## src/rtl/serial_adder_ctrl_pkg.sv

```systemverilog
// serial_adder_ctrl_pkg: shared FSM encoding and default operand width
package serial_adder_ctrl_pkg;
  localparam int WIDTH_DEF = 8;
  typedef enum logic [1:0] {IDLE, RUN, DONE} state_t;
endpackage

```

## src/rtl/serial_adder_ctrl_fulladder.sv

```systemverilog
// fulladder: single-bit full-adder cell
module fulladder (
  input  logic a,
  input  logic b,
  input  logic c,
  output logic sum,
  output logic carry
);
  assign sum   = a ^ b ^ c;
  assign carry = (a & b) | (c & (a ^ b));
endmodule

```

## src/rtl/serial_adder_ctrl.sv

```systemverilog
// serial_adder_ctrl: bit-serial LSB-first add/subtract through one full-adder cell
module serial_adder_ctrl
  import serial_adder_ctrl_pkg::*;
#(
  parameter int WIDTH = WIDTH_DEF
) (
  input  logic             clk,
  input  logic             rst,
  input  logic             start,
  input  logic             sub,
  input  logic [WIDTH-1:0] a,
  input  logic [WIDTH-1:0] b,
  output logic             busy,
  output logic             done,
  output logic [WIDTH-1:0] result,
  output logic             cout,
  output logic             ovf
);
  localparam int CW = $clog2(WIDTH);
  state_t state;
  logic [WIDTH-1:0] sa, sb;
  logic [CW-1:0] cnt;
  logic carry, s, co;
  fulladder u_fa (.a(sa[0]), .b(sb[0]), .c(carry), .sum(s), .carry(co));
  always_ff @(posedge clk) begin
    if (rst) begin
      state  <= IDLE;
      busy   <= 1'b0;
      done   <= 1'b0;
      result <= '0;
      cout   <= 1'b0;
      ovf    <= 1'b0;
      sa     <= '0;
      sb     <= '0;
      carry  <= 1'b0;
      cnt    <= '0;
    end else begin
      case (state)
        IDLE: begin
          done <= 1'b0;
          if (start) begin
            sa     <= a;
            sb     <= sub ? ~b : b;
            carry  <= sub;
            cnt    <= '0;
            result <= '0;
            busy   <= 1'b1;
            state  <= RUN;
          end
        end
        RUN: begin
          result <= {s, result[WIDTH-1:1]};
          sa     <= sa >> 1;
          sb     <= sb >> 1;
          carry  <= co;
          cnt    <= cnt + 1'b1;
          if (cnt == CW'(WIDTH - 1)) begin
            cout  <= co;
            ovf   <= carry ^ co;
            busy  <= 1'b0;
            done  <= 1'b1;
            state <= DONE;
          end
        end
        DONE: begin
          done  <= 1'b0;
          state <= IDLE;
        end
        default: state <= IDLE;
      endcase
    end
  end
endmodule
```

## config.mk

```make
export PLATFORM = ihp-sg13g2
export DESIGN_NAME = serial_adder_ctrl
export DESIGN_NICKNAME = d
export VERILOG_FILES = /design/src/rtl/serial_adder_ctrl_pkg.sv /design/src/rtl/serial_adder_ctrl_fulladder.sv /design/src/rtl/serial_adder_ctrl.sv
export SDC_FILE = /design/constraint.sdc
export NUM_CORES = 1
export LEC_CHECK = 0
export CORE_MARGIN = 20
export CORE_UTILIZATION = 40
export DETAILED_ROUTE_END_ITERATION = 16
export DONT_BUFFER_PORTS = 1
export GPL_ROUTABILITY_DRIVEN = 0
export PLACE_DENSITY = 0.71
export SYNTH_ARGS = -nofsm -noshare
export SYNTH_HDL_FRONTEND = slang
export SYNTH_HIERARCHICAL = 1
export SYNTH_SLANG_ARGS = --single-unit
```

## constraint.sdc

```tcl
create_clock -name clk -period 1.05 [get_ports clk]
set_input_delay 0 -clock clk [delete_from_list [all_inputs] [get_ports clk]]
set_output_delay 0 -clock clk [all_outputs]
set_load 0.02 [all_outputs]
```

Yosys cells after proc, flatten, opt, wreduce, memory -nomap -nowiden
Cells that the tools add are included.

word-level totals
  flip-flop bits (word level) = 34
  input bits = 20
  output and inout bits = 12
  logic and storage cells = 51

operators by class
  add/subtract/negate cells = 1
  equality and inequality tests = 5
  muxes and demuxes = 19
  bitwise gates (word level) = 7
  reduce and logical (&&, ||, !) cells = 9

operators by type and width
  kind                                                                    count
  8-bit one-hot mux with 2 select lines                                   3
  8-bit two-way mux                                                       4
  8-bit NOT                                                               1
  2-bit AND reduction                                                     4
  1-bit one-hot mux with 2 select lines                                   3
  3-bit one-hot mux with 2 select lines                                   1
  1-bit two-way mux                                                       4
  2-bit two-way mux                                                       2
  2-bit inequality test (second input constant)                           2
  2-bit one-hot mux with 2 select lines                                   1
  2-bit nonzero test                                                      2
  3-bit by 1-bit adder with 3-bit output (second input constant)          1
  3-bit equality test (second input constant)                             1
  3-bit two-way mux                                                       1
  3-bit AND reduction                                                     1
  1-bit bitwise XOR                                                       3
  1-bit AND                                                               2
  2-bit by 1-bit equality test with 1-bit output (second input constant)  1
  2-bit equality test (second input constant)                             1
  2-bit logical NOT                                                       1
  2-bit OR reduction                                                      1
  1-bit bitwise OR                                                        1

Longest topological paths before layout
Gate-level depths: netlist of the first run.

  word-level depth = 4
  depth in mapped cells = 6
  depth with buffers taken out = 5

Cells and area by module
The synthesis of the first run kept the hierarchy.

by module, submodules not included
  module             times used  cells an instance  area each (µm²)  seq. area each (µm²)
  serial_adder_ctrl  1           170                2911.7           1665.6
  fulladder          1           5                  52.6             0.0

Least setup slack after synthesis of the first run
Ideal clock, no wire load.

  kind = reg-to-reg
  start point = register state[0]
  end point = register cout
  library setup time = 0.125 ns
  arrival = 0.902 ns
  required time = 0.925 ns
  setup slack = 0.023 ns
  stages on the path, launching flop included = 6
  buffers on the path = 1
  clock period less this slack = 1.027 ns
  path through = dfrbpq_1 -> nor2b_2 -> buf_8 -> nand4_1 -> mux2_1 -> nor2b_1

between the ends
  word-level cells in the longest chain between the ends = 2

ends and longest elaborated chain
  what                                            line                     source
  start, declared                                 serial_adder_ctrl.sv:20  state_t state;
  start signal, assigned                          serial_adder_ctrl.sv:27  state <= IDLE;
  start signal, assigned                          serial_adder_ctrl.sv:48  state <= RUN;
  start signal, assigned                          serial_adder_ctrl.sv:62  state <= DONE;
  2-bit by 1-bit equality test with 1-bit output  serial_adder_ctrl.sv:38  case (state)
  2-bit AND reduction (no source line)            --
  end signal, assigned                            serial_adder_ctrl.sv:58  cout <= co;
  end, declared                                   serial_adder_ctrl.sv:16  output logic cout,

Every way passes these cells.
A chain may end at the register's enable or synchronous reset.

Worst setup path in the final report of the first run
Ends and elaborated chain as after synthesis.

==> flow_summary.ini, run 1 <==
[detailed_routing]
detail_route.vias_per_cell = 5.382
totalWireLength_um = 5383
wl_metal4_um = 72
detail_route.iter0.violations = 65
detail_route.wl_per_cell_um = 21.62
metal3_length_um = 2391
route.vias.total = 1340
detail_route.drc_violations = 0
drtPass1Iterations = 5
wl_metal2_um = 2918
ant_nets = 0

[worst_setup_path]
cpMaxStageDelayCell = dfrbpq_1
critical_path_peak_fanout = 5
critical_path.startpoint_type = flip-flop
cp_cell_sequence = nor2b_2, nand4_1, buf_1, mux2_1, nor2b_1
worstSetupPathType = flip-flop to flip-flop
cp.required_ns = 1.15
worst_ep_arrival_time_ns = 1.06
timing.reg2reg.setup_slack_ns = 0.09
slowest_delay_ns = 0.22
cp-end-kind = flip-flop

[global_route]
grt_util_metal2_pct = 12.71
grt_pass1_wl_um = 8402
groute.layer.metal3.usage_pct = 7.571
global_route.overflow_total = 0
grt_pass1_vias = 1355
grt_start_max_net_pins = 35
grt_busiest_layer = Metal2
grtUsagemetal4_pct = 0
grt_antenna_before_repair = 0
grt_use_total_pct = 4.906

[cells_and_area]
fillerInstances = 429
synthToLayoutAreaGrowth_pct = 26.32
nNetsFinal = 265
fin_area_mm2 = 0.003745
antenna_cells_inserted = 0
final_util_pct = 52.41
drive_above_1_share_pct = 5.622

[synth]
synth_sequential_area_ratio_pct = 56.19
synth.lib_cells_used.distinct = 24
synth.avg_cell_area_um2 = 16.94
ys_seq_elements = 34
synth.cell_area_mm2 = 0.002965
synthCells = 175
yosys_warnings = 4

[placed_design]
place_area_mm2 = 0.003168
port_buffers = 0
post-dp-hpwl_um = 3652
detailedPlace.worstSlack_ns = 0.05969

[cts]
tritoncts_num_sinks = 34
cts.htree.levels = 3
tritoncts = done
clk_path_buf_depth = 2
cts.clk_slew.worst_paths_ns = 0.04
insertion_delay_to_the_later_sink_of_the_worst_skew_pair_ns = 0.22
cts_made_buffers = 9
ctsRootBufferMaster = buf_4

[sta]
achievable-frequency_mhz = 1041
fanout_violations = 0
finClkSkew_ns = 0.004088
report.final.slew_viol_count = 0
unrepaired_setup_endpoints_after_global_routing = false
finalSetupViolations = 0
period_needed_ns = 0.9610
final_hold_viol_count = 0
max-slew-margin-rel_pct = 88.62
final.setup.tns_ns = 0
final.setup.worst_slack_ns = 0.08904
tightest_slew_ns = 0.2854
timing.final.crit_share_pct = 91.52

[floorplan]
rows = 22
tapcell.inserted = 0
fp.coreArea_mm2 = 0.007145
fp.dieArea_mm2 = 0.01590
fp.dieH_um = 126.1
effective_utilization_at_floorplan_pct = 41.49
die_width_um = 126.1
top_level_i_o_count = 32

[pwr]
clockPowerShare_pct = 23.1
comb_power_share_pct = 9.3
power.static_leakage_nw = 225.7
p_switching_uw = 477.4
total_power_mw = 2.770
power_switching_share_pct = 17.24
power_frac_seq_pct = 67.6
internal_power_mw = 2.292
power-per-cell-area_mw_per_mm2 = 739.6
ir_worst_vdd_mv = 4.681

[hold_path]
min_path_type = input port to flip-flop

[run_status]
status = finished, final reports clean

[flow_run]
timing.max_cap.violations = 0
routing by layer:
layer	share of wire (%)	vias up
Metal1	-	736
Metal2	54	582
Metal3	44	22
Metal4	1.3	0
Metal5	0	-
cells by family (layout without fill, tap and decap cells):
family | after synthesis | in the layout | synth area share [%]
AO/OA/AOI/OAI | 34 | 34 | 12.47
XOR/XNOR | 12 | 12 | 5.876
buffers and inverters | 22 | 63 | 5.386
flip-flops | 34 | 34 | 56.19
multiplexers | 1 | 1 | 0.6121
other | 1 | 34 | 0.2448
AND/OR/NAND/NOR | 71 | 71 | 19.22
power by group through the flow:
stage          Combinational, mW  Sequential (mW)  Clock (mW)
6_report                   0.258             1.87       0.639
5_1_grt                    0.286             1.88       0.725
4_1_cts                    0.248             1.87       0.659
3_5_place_dp               0.175             1.89           0
3_3_place_gp               0.174             1.89           0
2_1_floorplan              0.163             1.88           0
final cells by class:
| class | instances | area [um2] | share of cell area, % |
|---|---|---|---|
| Inverter | 10 | 54.43 | 1.453 |
| Timing Repair Buffer | 38 | 480.8 | 12.84 |
| Tie cell | 34 | 246.8 | 6.589 |
| Clock inverter | 6 | 32.66 | 0.8721 |
| Sequential cell | 34 | 1666 | 44.48 |
| Clock buffer | 9 | 130.6 | 3.488 |
| Multi-Input combinational cell | 118 | 1134 | 30.28 |
registers in the layout, summed over array words and instances, names as in the netlist:
register	flops
sa	8
ovf	1
state	2
cnt	3
done	1
cout	1
result	8
carry	1
busy	1
sb	8
repair_timing:
item	CTS	global route
resized for setup	0	2
hold endpoints to repair	34	0
setup buffers	0	1
hold buffers	22	0
endpoints found under the setup margin	0	11
synth_stat cells (all sizes together):
cell type,number,area (um2)
mux2,1,18.14
nor2b,3,30.84
or2,1,9.072
a221oi,8,116.1
buf,12,105.2
o21ai,2,18.14
and2,1,9.072
dfrbpq,34,1666
tiehi,1,7.258
nor3,3,27.22
nand2,11,79.83
a22oi,10,108.5
nand2b,1,9.072
xor2,9,130.6
inv,10,54.43
a21oi,14,127.0
nor2,41,297.6
nand4,2,21.77
nand3,1,9.072
xnor2,3,43.55
nor4,7,76.20
metrics by stage:
stage	cells	hold WS, ns
after floorplan	208	0.1127
after global placement	205	0.06899
after detailed placement	205	0.07059
after CTS	242	0.03957
after global routing	249	0.05106
final	249	0.03338
worst max-delay path, delay by kind of cell (launching register included):
kind	cells	cell delay [ns]
buffers and inverters	1	0.11
flip-flops	1	0.22
multiplexers	1	0.13
AND/OR/NAND/NOR	3	0.38
final timing paths:
path | startpoint | to | depth (start not counted)
worst max register to register | state[0] | cout | 5
worst max-delay path | state[0] | cout | 5
worst min-delay path | start | state[0] | 2
worst min register to register | sa[4] | sa[4] | 2
layout by cell type (no fill, tap or decap), drive strengths merged, types with 3 or more instances in the layout:
| cell | synthesis | final |
|---|---|---|
| buf | 12 | 25 |
| nor2b | 3 | 3 |
| nor3 | 3 | 3 |
| inv | 10 | 16 |
| a22oi | 10 | 10 |
| a21oi | 14 | 14 |
| nor4 | 7 | 7 |
| dfrbpq | 34 | 34 |
| xnor2 | 3 | 3 |
| tiehi | 1 | 34 |
| a221oi | 8 | 8 |
| nor2 | 41 | 41 |
| nand2 | 11 | 11 |
| xor2 | 9 | 9 |
| dlygate4sd3 | 0 | 22 |
No activity file was read; power rests on OpenSTA's default activity.
==> inputs of run 2 (changes only) <==
- CORE_MARGIN: 20 -> 24
==> flow_summary.ini, run 2 (synthesized netlist as in run 1, its figures left out) <==
[placed_design]
port_buffers = 0
post-dp-hpwl_um = 3851
detailedPlace.worstSlack_ns = 0.05315
place_area_mm2 = 0.003161

[cells_and_area]
fillerInstances = 417
antenna_cells_inserted = 0
final_common_cell = nor2_1
layout_common_cells = nor2_1 (41), tiehi (34), dfrbpq_1 (33)
synthToLayoutAreaGrowth_pct = 29.13
leading_registers_by_flop_count = result: 8 flops, sa: 8 flops, sb: 8 flops
drive_above_1_share_pct = 5.906
fin_area_mm2 = 0.003828
nNetsFinal = 270

[sta]
max-slew-margin-rel_pct = 88.50
finClkSkew_ns = 0.003916
timing.final.crit_share_pct = 92.82
final.setup.worst_slack_ns = 0.07534
whs_ns = 0.03448
achievable-frequency_mhz = 1026
final_hold_viol_count = 0
report.final.slew_viol_count = 0
fanout_violations = 0
period_needed_ns = 0.9747
tightest_slew_ns = 0.2884
finalSetupViolations = 0

[worst_setup_path]
worst_ep_arrival_time_ns = 1.04
critical_path_peak_fanout = 1
r2r_cells = 5
cp-end-kind = flip-flop
worst_path_most_repeated_cell = dlygate4sd3_1
timing.reg2reg.setup_slack_ns = 0.08
worstSetupPathType = input port to flip-flop
worstSetupPathDepth = 5
cpMaxStageDelayCell = dlygate4sd3_1
critical_path.startpoint_type = input port
crit_buf_inv = 2
cp.required_ns = 1.11
crit_family = buffers and inverters
slowest_delay_ns = 0.37
cp_cell_sequence = dlygate4sd3_1, xor2_1, dlygate4sd3_1, nor2_1, nor4_1

[detailed_routing]
detail_route.drc_violations = 0
detail_route.vias_per_cell = 5.339
totalWireLength_um = 5689
detail_route.iter0.violations = 57
drtPass1Iterations = 4
detail_route.wl_per_cell_um = 22.40
route.vias.total = 1356
ant_nets = 0

[global_route]
grt_antenna_before_repair = 0
grt_use_total_pct = 4.598
grt_pass1_wl_um = 8856
global_route.overflow_total = 0
grt_pass1_vias = 1396
grt_start_max_net_pins = 35

[cts]
tritoncts = done
clk_path_buf_depth = 2
ctsRootBufferMaster = buf_4
insertion_delay_to_the_later_sink_of_the_worst_skew_pair_ns = 0.23
cts.htree.levels = 3
cts_made_buffers = 9
tritoncts_num_sinks = 34
cts.clk_slew.worst_paths_ns = 0.04

[hold_path]
min_path_type = input port to flip-flop
worstHoldPathCells = 2

[floorplan]
fp.dieH_um = 134.1
effective_utilization_at_floorplan_pct = 41.49
rows = 22
top_level_i_o_count = 32
fp.dieArea_mm2 = 0.01798
die_width_um = 134.1
tapcell.inserted = 0
fp.coreArea_mm2 = 0.007145

[run_status]
status = finished, final reports clean

[flow_run]
timing.max_cap.violations = 0

[pwr]
power.static_leakage_nw = 223.4
ir_worst_vdd_mv = 6.463
power-per-cell-area_mw_per_mm2 = 734.1
total_power_mw = 2.810
run 2: changes by cell type in the layout (fill, tap and decap cells not counted), sizes merged:
cell         delta
dlygate4sd3     +5
run 2: report_power, final:
part           total (mW)  internal [mW]  switching (mW)
clock               0.658          0.331           0.327
sequential           1.87           1.84          0.0375
combinational       0.279          0.146           0.133
total                2.81           2.31           0.497
run 2: path summary, 6_finish.rpt:
| check | startpoint | endpoint |
|---|---|---|
| min | start | state[0] |
| max | b[2] | sb[2] |
| max reg2reg | state[0] | cout |
| min reg2reg | sa[4] | sa[4] |
run 2: repair_timing:
action / CTS / global route
gates resized for setup: 0 / 3
setup buffers: 0 / 3
hold endpoints to repair: 34 / 0
hold buffers: 27 / 0
endpoints found under the setup margin: 0 / 19
run 2: area by class of cell:
class | count | area, um2 | share of cell area (%)
sequential | 34 | 1667 | 43.55
multi-input combinational | 118 | 1134 | 29.62
timing repair buffer | 43 | 562.5 | 14.69
tie | 34 | 246.8 | 6.446
clock buffer | 9 | 130.6 | 3.412
inverter | 10 | 54.43 | 1.422
clock inverter | 6 | 32.66 | 0.8531
run 2: metal layers:
layer | vias to the layer above | part of all wire [%] | track usage (%) | wire (um)
Metal5 | - | 0 | 0 | 0
Metal4 | 0 | 0.86 | 0 | 49
Metal3 | 10 | 41 | 6.460 | 2332
Metal2 | 602 | 58 | 12.68 | 3307
Metal1 | 744 | - | - | -
run 2: stage by stage:
step,cells,setup TNS (ns),util [%]
after floorplan,208,0,-
after global routing,254,-0.01080,53.58
after detailed placement,204,0,44.24
final,254,0,53.58
after CTS,246,0,52.69
after global placement,204,0,44.24
==> inputs of run 3 (changes only) <==
- ABC_AREA: not set -> 1
- PLACE_DENSITY: 0.71 -> 0.7
==> flow_summary.ini, run 3 <==
[run_status]
status = finished, final reports clean

[cells_and_area]
multiInputGateArea_mm2 = 0.001198
fillerInstances = 430
leading_registers_by_flop_count = result: 8 flops, sa: 8 flops, sb: 8 flops
antenna_cells_inserted = 0
layout_common_cells = dfrbpq_1 (34), tiehi (34), a21oi_1 (28)
drive_above_1_share_pct = 11.37
nNetsFinal = 271
sequential_cell_area_mm2 = 0.001666
synthToLayoutAreaGrowth_pct = 22.44
fin_area_mm2 = 0.003752
final_util_pct = 51.65

[detailed_routing]
detail_route.drc_violations = 0
wl_metal2_um = 3266
wl_metal4_um = 68
totalWireLength_um = 5559
highest_layer = Metal4
metal3_length_um = 2225
drtPass1Iterations = 4
ant_nets = 0
route.vias.total = 1382
detail_route.vias_per_cell = 5.420
detail_route.iter0.violations = 74
detail_route.wl_per_cell_um = 21.80

[synth]
synth.avg_cell_area_um2 = 16.66
yosys_warnings = 4
post_synth_main_area_contributors = dfrbpq_1 (54%), a21oi_1 (8.3%), o21ai_1 (7.7%), nand2_1 (5.0%), xnor2_1 (4.3%)
yosysTopAreaCell = dfrbpq_1
synth_xor_area_share_pct = 4.737
synth_ff_type = dfrbpq_1
synthCells = 184
synth_largest_type_area_fraction_pct = 54.36
combinational_family_with_the_most_area_after_synthesis = compound AO/OA/AOI/OAI gates
synth_sequential_area_ratio_pct = 54.36
share_of_synthesized_cell_area_in_and_or_nand_and_nor_gates_pct = 15.04
portion_of_netlist_area_occupied_by_mux_cells_pct = 0
ys_top_cells_by_count = dfrbpq_1 (34), a21oi_1 (28), o21ai_1 (26), nand2_1 (21), nor2_1 (14)
synth_compound_gate_area_share_pct = 19.29
synth.lib_cells_used.distinct = 24
synth.most_common_cell = dfrbpq_1
synth.cell_area_mm2 = 0.003065
ys_seq_elements = 34

[pwr]
ir_worst_vdd_mv = 14.22
power.static_leakage_nw = 235.6
total_power_mw = 2.854
power-per-cell-area_mw_per_mm2 = 760.7

[floorplan]
fp.dieH_um = 135.5
fp.coreArea_mm2 = 0.007265
effective_utilization_at_floorplan_pct = 42.18
die_width_um = 135.5
fp.dieArea_mm2 = 0.01837
tapcell.inserted = 0
top_level_i_o_count = 32
rows = 22

[sta]
tightest_slew_ns = 0.3316
finClkSkew_ns = 0.003430
finalSetupViolations = 0
final.setup.worst_slack_ns = 0.07528
period_needed_ns = 0.9747
fanout_violations = 0
achievable-frequency_mhz = 1026
final.setup.tns_ns = 0
max-slew-margin-rel_pct = 86.77
unrepaired_setup_endpoints_after_global_routing = false
final_hold_viol_count = 0
report.final.slew_viol_count = 0
timing.final.crit_share_pct = 92.83

[cts]
tritoncts_num_sinks = 34
clk_path_buf_depth = 2
ctsRootBufferMaster = buf_4
cts.clk_slew.worst_paths_ns = 0.04
insertion_delay_to_the_later_sink_of_the_worst_skew_pair_ns = 0.22
cts.htree.levels = 3
cts_made_buffers = 9
tritoncts = done

[worst_setup_path]
worstSetupPathType = flip-flop to flip-flop
cp.required_ns = 1.14
critical_path_peak_fanout = 7
cp-end-kind = flip-flop
timing.reg2reg.setup_slack_ns = 0.08
critical_path.startpoint_type = flip-flop
worst_ep_arrival_time_ns = 1.07

[global_route]
grt_use_total_pct = 4.315
grt_pass1_vias = 1321
grt_start_max_net_pins = 18
global_route.overflow_total = 0
grt_antenna_before_repair = 0
grt_pass1_wl_um = 8488

[flow_run]
timing.max_cap.violations = 0

[placed_design]
port_buffers = 0
detailedPlace.worstSlack_ns = 0.08517
place_area_mm2 = 0.003369
post-dp-hpwl_um = 4077

[hold_path]
min_path_type = input port to flip-flop
run 3: cell count changes in the layout (fill, tap and decap cells not counted), moves of 10 or more:
cell	change
nor2_1	-27
o21ai_1	+24
dlygate4sd3_1	-15
a21oi_1	+14
nand2_1	+10
run 3: power breakdown:
group / internal [mW] / total, mW / switching (mW)
clock: 0.331 / 0.645 / 0.314
sequential: 1.85 / 1.90 / 0.0434
combinational: 0.143 / 0.314 / 0.170
total: 2.33 / 2.85 / 0.528
run 3: cells by family after synthesis:
family,after synthesis
AOI/OAI and AO/OA,63
buffers and inverters,21
other,1
xor gates and xnor gates,10
DFF,34
and+or+nand+nor,55
run 3: critical path, cell delays in order (launching register included):
cell and delay [ns]:
dfrbpq_1 0.24, o21ai_1 0.31, buf_8 0.17, nand2_1 0.06
a21oi_1 0.07
run 3: final timing paths:
kind / startpoint / end / cells past startpoint
min reg2reg: sa[7] / sa[7] / 2
min: b[2] / sb[2] / 4
max: state[0] / sb[7] / 4
max reg2reg: state[0] / sb[7] / 4
run 3: routing by layer:
| layer | GRT usage (%) | vias up |
|---|---|---|
| Metal5 | 0 | - |
| Metal4 | 0 | 0 |
| Metal3 | 6.185 | 14 |
| Metal2 | 11.73 | 617 |
| Metal1 | - | 751 |
run 3: cell type report:
cell class	instances	share of cell area [%]
Tie cell	34	6.576
Inverter	11	2.224
Timing Repair Buffer	33	10.54
Multi-Input combinational cell	128	31.91
Sequential cell	34	44.39
Clock buffer	9	3.482
Clock inverter	6	0.8704
run 3: per-stage QoR:
step | hold slack, ns | instances
after floorplan | 0.1077 | 217
after global placement | 0.06257 | 225
after detailed placement | 0.06519 | 225
after CTS | 0.006622 | 252
after global routing | 0.01917 | 255
final | 0.01457 | 255
run 3: timing repair:
action	in CTS	in global routing
gates resized for setup	0	1
hold buffers	12	0
endpoints found under the setup margin	0	6
endpoints found under the hold margin	27	0
setup buffers	0	1
